File: src/rtl/scmp_step_ctrl.sv
// -----------------------------------------------------------------------------
// scmp_step_ctrl
//   Board-side control for the SC/MP demo top. Conditions two active-low
//   push-buttons (two-flop synchroniser, debounce, press detect) and generates
//   the CPU clock either free-running from a divider or one full period per
//   step press. Reports the run/stop mode and a count of CPU clock rises.
//
// Ports
//   clk_50m  in   1   system clock, 50 MHz
//   rst_n    in   1   asynchronous active-low reset
//   btn_n    in   2   raw buttons, active low, asynchronous: [0]=step, [1]=run/stop
//   cpu_clk  out  1   registered CPU clock
//   run      out  1   high while in RUN (including while a stop is pending)
//   cyc_cnt  out  16  number of cpu_clk rising edges, wraps
// -----------------------------------------------------------------------------
module scmp_step_ctrl #(
    parameter int DIV_SIZE     = 26,
    parameter int DEB_CYCLES   = 1000000,
    parameter int DEB_W        = 20,
    parameter int PULSE_CYCLES = 2500000,
    parameter bit START_RUN    = 1'b1
) (
    input  logic        clk_50m,
    input  logic        rst_n,
    input  logic [1:0]  btn_n,
    output logic        cpu_clk,
    output logic        run,
    output logic [15:0] cyc_cnt
);

    localparam int PH_W = (PULSE_CYCLES > 1) ? $clog2(PULSE_CYCLES) : 1;
    localparam logic [DEB_W-1:0] DEB_LAST = DEB_W'(DEB_CYCLES - 1);
    localparam logic [PH_W-1:0]  PH_LAST  = PH_W'(PULSE_CYCLES - 1);

    typedef enum logic [1:0] {S_RUN, S_STOP, S_STEP_HI, S_STEP_LO} state_t;
    localparam state_t RESET_STATE = START_RUN ? S_RUN : S_STOP;

    // ------------------------------------------------------------------
    // Input conditioning: synchroniser stages, debounce, press detect
    // ------------------------------------------------------------------
    logic [1:0]       sync_p0;
    logic [1:0]       sync_p1;
    logic [1:0]       samp;
    logic [1:0]       deb_lvl;
    logic [1:0]       deb_rise;
    logic [1:0]       press;
    logic [DEB_W-1:0] deb_cnt [2];
    logic             press_step;
    logic             press_mode;

    assign samp       = ~sync_p1;
    assign press_step = press[0];
    assign press_mode = press[1];

    always_ff @(posedge clk_50m or negedge rst_n) begin
        if (!rst_n) begin
            sync_p0 <= 2'b11;
            sync_p1 <= 2'b11;
        end else begin
            sync_p0 <= btn_n;
            sync_p1 <= sync_p0;
        end
    end

    // A debounced level rises on the last of DEB_CYCLES differing samples.
    always_comb begin
        deb_rise = '0;
        for (int b = 0; b < 2; b++) begin
            deb_rise[b] = samp[b] & ~deb_lvl[b] & (deb_cnt[b] == DEB_LAST);
        end
    end

    always_ff @(posedge clk_50m or negedge rst_n) begin
        if (!rst_n) begin
            deb_lvl <= '0;
            press   <= '0;
            for (int b = 0; b < 2; b++) begin
                deb_cnt[b] <= '0;
            end
        end else begin
            press <= deb_rise;
            for (int b = 0; b < 2; b++) begin
                if (samp[b] == deb_lvl[b]) begin
                    deb_cnt[b] <= '0;
                end else if (deb_cnt[b] == DEB_LAST) begin
                    deb_lvl[b] <= samp[b];
                    deb_cnt[b] <= '0;
                end else begin
                    deb_cnt[b] <= deb_cnt[b] + 1'b1;
                end
            end
        end
    end

    // ------------------------------------------------------------------
    // Clock-mode FSM
    // ------------------------------------------------------------------
    state_t              state;
    state_t              state_nxt;
    logic [DIV_SIZE-1:0] div;
    logic [DIV_SIZE-1:0] div_nxt;
    logic [PH_W-1:0]     ph;
    logic [PH_W-1:0]     ph_nxt;
    logic                stop_req;
    logic                stop_req_nxt;
    logic                cpu_clk_nxt;
    logic                clk_rise;

    assign clk_rise = cpu_clk_nxt & ~cpu_clk;

    always_ff @(posedge clk_50m or negedge rst_n) begin
        if (!rst_n) begin
            state    <= RESET_STATE;
            div      <= '1;
            ph       <= '0;
            stop_req <= 1'b0;
            cpu_clk  <= 1'b0;
            cyc_cnt  <= '0;
        end else begin
            state    <= state_nxt;
            div      <= div_nxt;
            ph       <= ph_nxt;
            stop_req <= stop_req_nxt;
            cpu_clk  <= cpu_clk_nxt;
            cyc_cnt  <= cyc_cnt + {15'd0, clk_rise};
        end
    end

    always_comb begin
        state_nxt    = state;
        div_nxt      = div;
        ph_nxt       = ph;
        stop_req_nxt = stop_req;
        case (state)
            S_RUN: begin
                div_nxt = div - 1'b1;
                if (press_mode) begin
                    stop_req_nxt = 1'b1;
                end
                // Stopping only at divider zero ends a complete low phase.
                if (stop_req && (div == '0)) begin
                    state_nxt    = S_STOP;
                    stop_req_nxt = 1'b0;
                end
            end
            S_STOP: begin
                // Mode wins over a simultaneous step; reload gives a full high phase.
                if (press_mode) begin
                    state_nxt = S_RUN;
                    div_nxt   = '1;
                end else if (press_step) begin
                    state_nxt = S_STEP_HI;
                    ph_nxt    = '0;
                end
            end
            S_STEP_HI: begin
                if (ph == PH_LAST) begin
                    state_nxt = S_STEP_LO;
                    ph_nxt    = '0;
                end else begin
                    ph_nxt = ph + 1'b1;
                end
            end
            S_STEP_LO: begin
                if (ph == PH_LAST) begin
                    state_nxt = S_STOP;
                    ph_nxt    = '0;
                end else begin
                    ph_nxt = ph + 1'b1;
                end
            end
            default: begin
                state_nxt = RESET_STATE;
            end
        endcase
    end

    always_comb begin
        run         = (state == S_RUN);
        cpu_clk_nxt = 1'b0;
        case (state)
            S_RUN:     cpu_clk_nxt = div[DIV_SIZE-1];
            S_STEP_HI: cpu_clk_nxt = 1'b1;
            default:   cpu_clk_nxt = 1'b0;
        endcase
    end

endmodule

File: config.mk
export PLATFORM = asap7
export DESIGN_NAME = scmp_step_ctrl
export DESIGN_NICKNAME = d
export VERILOG_FILES = /design/src/rtl/scmp_step_ctrl.sv
export SDC_FILE = /design/constraint.sdc
export NUM_CORES = 1
export LEC_CHECK = 0
export BUFFER_PORTS_ARGS = -buffer_cell BUFx2_ASAP7_75t_R
export CORE_MARGIN = 1
export CORE_UTILIZATION = 45
export CORNER = BC
export DETAILED_ROUTE_END_ITERATION = 6
export GPL_ROUTABILITY_DRIVEN = 0
export GPL_TIMING_DRIVEN = 0
export MAX_ROUTING_LAYER = M5
export SKIP_LAST_GASP = 1
export SYNTH_ARGS = -nofsm -noshare
export SYNTH_HDL_FRONTEND = slang
export SYNTH_SLANG_ARGS = --single-unit
File: constraint.sdc
# times in ps, capacitances in fF
create_clock -name clk_50m -period 400 [get_ports clk_50m]
set_input_delay 40 -clock clk_50m [delete_from_list [all_inputs] [get_ports clk_50m]]
set_output_delay 40 -clock clk_50m [all_outputs]
set_load 3 [all_outputs]
==> results of run 1 <==
sequential cells by signal (all words and copies together), names as in the netlist:
signal    cells
deb_lvl       2
sync_p0       2
state         2
ph           22
press         2
stop_req      1
sync_p1       2
div          26
cpu_clk       1
cyc_cnt      16
deb_cnt      40
cell type report:
type                            instances  area, um2
Buffer                                 18      1.458
Clock buffer                           23      4.651
Clock inverter                          9     0.7582
Fill cell                             926      83.72
Inverter                               44      1.925
Multi-Input combinational cell        355      37.85
Sequential cell                       116      43.97
Tap cell                              100      2.916
Tie cell                              116      5.074
Timing Repair Buffer                   32      2.843
metrics by stage:
step,instances,util,hold slack (ps)
after CTS,812,0.5475,0.4421
after detailed placement,772,0.5151,31.72
after global routing,813,0.5479,8.884
after floorplan,649,-,14.21
after global placement,770,0.5116,31.99
final,813,0.5479,11.73
kinds of logic after synthesis:
logic type / synth area share
simple gates: 0.2766
flops: 0.5158
buf+inv: 0.03968
compound gates: 0.07149
xor+xnor: 0.09595
other cells: 0.0005131
per-layer routing:
metal	part of all wire	track usage
M3	0.52	0.1498
M5	0.022	0.02091
M2	0.40	0.1658
M7	0	-
M4	0.054	0.02395
M6	0	-
cells in the final DEF, fill, tap and decap left out, types with 2 or more instances in the layout:
cell           n
BUFx2         45
OR2x2         32
AND5x1         9
AOI211x1       2
DFFASRHQNx1  116
BUFx6f         2
BUFx10        16
BUFx12         4
NAND2x1       27
AND2x2        26
AND4x1        22
AO21x1         6
OR5x1         14
AND3x1        49
INVx5          2
OAI21x1       21
INVx3          4
NOR3x1         2
INVx4          3
OA21x2         5
AOI21x1       11
TIEHIx1      116
XNOR2x2       38
NOR2x1        16
OR3x2          2
BUFx8          2
OA211x2        4
XOR2x2        13
OR3x1         34
OR4x1         17
BUFx16f        2
INVx1         44
power groups by stage:
stage          Sequential [mW]  Combinational [mW]  Clock [mW]
2_1_floorplan            0.286              0.0174           0
3_3_place_gp             0.286              0.0281           0
3_5_place_dp             0.286              0.0311           0
4_1_cts                  0.280              0.0329       0.542
5_1_grt                  0.280              0.0357       0.558
6_report                 0.280              0.0332       0.535
worst max-delay path, stage by stage, from the launching register on:
cell and delay [ps]:
DFFASRHQNx1 54, OR5x1 35, BUFx2 22, OR5x1 48, OR4x1 38, XNOR2x2 24, AND2x2 14
path summary, 6_finish.rpt:
path | from | to | slack [ps] | cells after the start
max | deb_cnt[0] | deb_cnt[14] | 148 | 6
min | rst_n | ph[12] | 12 | 3
max reg2reg | deb_cnt[0] | deb_cnt[14] | 148 | 6
min reg2reg | sync_p0[0] | sync_p1[0] | 32 | 1
max in group asynchronous | rst_n | sync_p1[1] | 282 | 4
min in group clk_50m | btn_n[0] | sync_p0[0] | 12 | 4
==> results.json, run 1 <==
{
  "fin_tns_setup_ps": 0,
  "drtPass1Iterations": 2,
  "p_int_uw": 623.7,
  "grt.overflow.total": 0,
  "wl_per_cell_um": 1.745,
  "core_area_um2": 185.2,
  "synth_warnings": 1,
  "final_nets": 704,
  "first_global_vias": 5164,
  "maxSlewHeadroom": 0.6690,
  "synthTopCellsByArea": "DFFASRHQNx1 52%, XNOR2x2 7.1%, AND3x1 5.0%, OR3x1 3.5%, OR2x2 3.3%",
  "initial_core_util": 0.4604,
  "cts_setup_buffers": 0,
  "die_w_um": 15.76,
  "cts_resized": 0,
  "placementRows": 50,
  "max_cap_violations": 0,
  "area_delta_synth_final_pct": 19.00,
  "drc": 0,
  "postSynthCellCount": 534,
  "die_area_um2": 248.5,
  "die_h_um": 15.76,
  "pin_count": 22,
  "rsz0062_at_grt": "no",
  "powerDensity_mw_per_mm2": 8359,
  "cts_tree": "built",
  "crit_path_end_kind": "flip-flop",
  "critPathRequiredTime_ps": 446,
  "cts_buffer_depth": 2,
  "pwr-share-seq": 0.330,
  "cts_buffers": 17,
  "async_flop_share": 1.000,
  "yosysMostFrequentCell": "DFFASRHQNx1",
  "track_usage": 0.09593,
  "num_vias": 5432,
  "clock.fmax_mhz": 3963,
  "path_clk_slew_ps": 10,
  "wl_m2_um": 572,
  "hold_class": "input pin to async pin",
  "switching_share": 0.2644,
  "synth-seq-area-share": 0.5158,
  "cts.sinks": 116,
  "synth_top_area_frac": 0.5158,
  "diodes": 0,
  "ir_worst_vdd_uv": 3859,
  "synth_top_area_cell": "DFFASRHQNx1",
  "pwr-share-clk": 0.631,
  "postPlaceCellArea_um2": 95.38,
  "yosys-top-cells-count": "116 x DFFASRHQNx1, 49 x AND3x1, 44 x INVx1",
  "leakage_nw": 51.58,
  "grt_first_pass_wirelength_um": 2385,
  "preCtsSetupSlack_ps": 152.3,
  "syn_avg_cell_area_um2": 0.1596,
  "io_buffers": 21,
  "layout_min_cycle_time_ps": 252.3,
  "cts_hold_buf": 8,
  "final_area_um2": 101.4,
  "period_share": 0.6308,
  "critPathMaxFanout": 7,
  "finClkSkew_ps": 4.023,
  "cts-root-buf": "BUFx4",
  "viasPerCell": 6.681,
  "pwr-share-comb": 0.039,
  "p_total_uw": 848.0,
  "synthFlopType": "DFFASRHQNx1",
  "p_switching_uw": 224.2,
  "wl_m3_um": 737,
  "fin_ws_ps": 147.7,
  "layout-drive-gt1-share": 0.2861,
  "drt_iter0_markers": 119,
  "status": "finished, final reports clean",
  "htree_num_levels": 4,
  "arrival_ps": 299,
  "hold_viol": 0,
  "final_max_slew_viol_count": 0,
  "ant_nets": 0,
  "drt_wl_total_um": 1419,
  "start_kind": "flip-flop",
  "clk_latency_ps": 62,
  "dpl.hpwl_um": 1011,
  "synth_seq_cells": 116,
  "setup_violations": 0,
  "critical_path_class": "flip-flop to flip-flop",
  "worstMarginPinSlew_ps": 105.9,
  "syn_area_um2": 85.25,
  "wl_m4_um": 77,
  "grt_max_degree": 50,
  "synthDistinctLibCells": 30
}
(Power assumes the default switching activity.)
==> run 2, diff against run 1 <==
PLACE_DENSITY = 0.66   (was unset)
clock period = 220 ps   (was 400 ps; I/O delays follow)
==> run 2 against run 1 <==
Net effect:
- the flow now finishes with violations (setup timing)
- first-iteration DRC count is 5.0% lower
- final cell count is 4.6% higher
- sequential cell count stayed put
- total power is 77% higher
- critical path type unchanged
- highest routed layer unchanged
==> results.json, run 2 (same netlist as run 1, synthesis figures left out) <==
{
  "status": "finished with violations",
  "failed_checks": "setup timing",
  "path_clk_slew_ps": 12,
  "final_cells": 850,
  "ant_nets": 0,
  "die_h_um": 15.76,
  "cts_tree": "built",
  "start_kind": "flip-flop",
  "final_max_slew_viol_count": 0,
  "cts_buffers": 17,
  "powerDensity_mw_per_mm2": 14360,
  "final_area_um2": 104.4,
  "core_area_um2": 185.2,
  "top_regs": "deb_cnt x40, div x26, ph x22",
  "first_global_vias": 5364,
  "arrival_ps": 266,
  "cts-root-buf": "BUFx4",
  "rsz0062_at_grt": "yes",
  "p_total_mw": 1.499,
  "io_buffers": 21,
  "fin_ws_ps": -0.2792,
  "num_vias": 5677,
  "ir_worst_vdd_uv": 6149,
  "drt_iter0_markers": 113,
  "grt_first_pass_wirelength_um": 2558,
  "clock.fmax_mhz": 4540,
  "placementRows": 50,
  "die_area_um2": 248.5,
  "drtPass1Iterations": 4,
  "maxSlewHeadroom": 0.5877,
  "hold_viol": 0,
  "max_cap_violations": 0,
  "leakage_nw": 56.17,
  "cts_buffer_depth": 2,
  "pin_count": 22,
  "final_nets": 742,
  "fin_tns_setup_ps": -0.5240,
  "clk_latency_ps": 63,
  "grt_max_degree": 40,
  "critical_path_class": "flip-flop to flip-flop",
  "rrSetupSlack_ps": -0.3,
  "wl_per_cell_um": 1.791,
  "hold_class": "input pin to flip-flop",
  "diodes": 0,
  "drt_wl_total_um": 1522,
  "dp_cells": 772,
  "grt.overflow.total": 0,
  "htree_num_levels": 4,
  "layout-drive-gt1-share": 0.3267,
  "largest_reg_flops": 40,
  "top_register": "deb_cnt",
  "postPlaceCellArea_um2": 95.44,
  "critPathRequiredTime_ps": 266,
  "area_delta_synth_final_pct": 22.47,
  "initial_core_util": 0.4604,
  "track_usage": 0.1027,
  "mostFrequentLayoutCells": "116 x DFFASRHQNx1, 116 x TIEHIx1, 49 x AND3x1",
  "crit_path_end_kind": "flip-flop",
  "setup_violations": 2,
  "critPathMaxFanout": 5,
  "finClkSkew_ps": 5.010,
  "worst_hold_slack_ps": 6.288,
  "period_share": 1.001,
  "die_w_um": 15.76,
  "cts.sinks": 116,
  "layout_min_cycle_time_ps": 220.3,
  "dpl.hpwl_um": 1013,
  "worstMarginPinSlew_ps": 131.9,
  "drc": 0,
  "viasPerCell": 6.679
}
run 2: final cells by class:
class                   count  area, um2
plain buffers              15      1.210
clock buffers              21      4.184
clock inverters            10     0.8748
fillers                   886      80.76
inverters                  44      1.939
multi-input cells         355      37.89
flip-flops and latches    116      43.97
well taps                 100      2.916
tie cells                 116      5.074
repair buffers             73      6.342
run 2: final timing paths:
check,from,end,cells past startpoint
min,btn_n[1],sync_p0[1],5
max in group asynchronous,rst_n,deb_cnt[25],6
min in group asynchronous,rst_n,div[23],5
min reg2reg,sync_p0[1],sync_p1[1],1
max,ph[4],ph[17],6
max reg2reg,ph[4],ph[17],6
run 2: critical path, cell delays in order, from the launching register on:
cell	delay, ps
DFFASRHQNx1	44
OR5x1	38
OR4x1	34
OR4x1	33
BUFx6f	17
XOR2x2	23
OA21x2	16
run 2: through the flow:
step                worst slack [ps]  utilization
finish                       -0.2792       0.5639
global route                  -4.019       0.5639
CTS                           -10.07       0.5583
detailed placement            -21.28       0.5154
global placement              -29.68       0.5119
floorplan                     -13.16            -
run 2: timing repair:
action                                 in CTS  in global routing
hold buffers                               14                  0
resized for setup                           1                  3
cloned                                      1                  0
pin swaps                                  12                 13
setup endpoints to repair                  27                 23
setup buffers                              21                 14
endpoints found under the hold margin      42                  0
run 2: report_power, final:
part	internal (mW)	switching [mW]	leakage, nW
logic	0.0238	0.0493	39.1
registers	0.503	0.00274	12.5
clock network	0.557	0.363	4.62
run 2: routing by layer:
layer | wire length, um | vias to the layer above | GRT usage
M7 | 0 | - | -
M6 | 0 | 0 | -
M5 | 25 | 0 | 0.01709
M4 | 108 | 30 | 0.02507
M3 | 798 | 258 | 0.1646
M2 | 590 | 3250 | 0.1773
M1 | - | 2139 | -
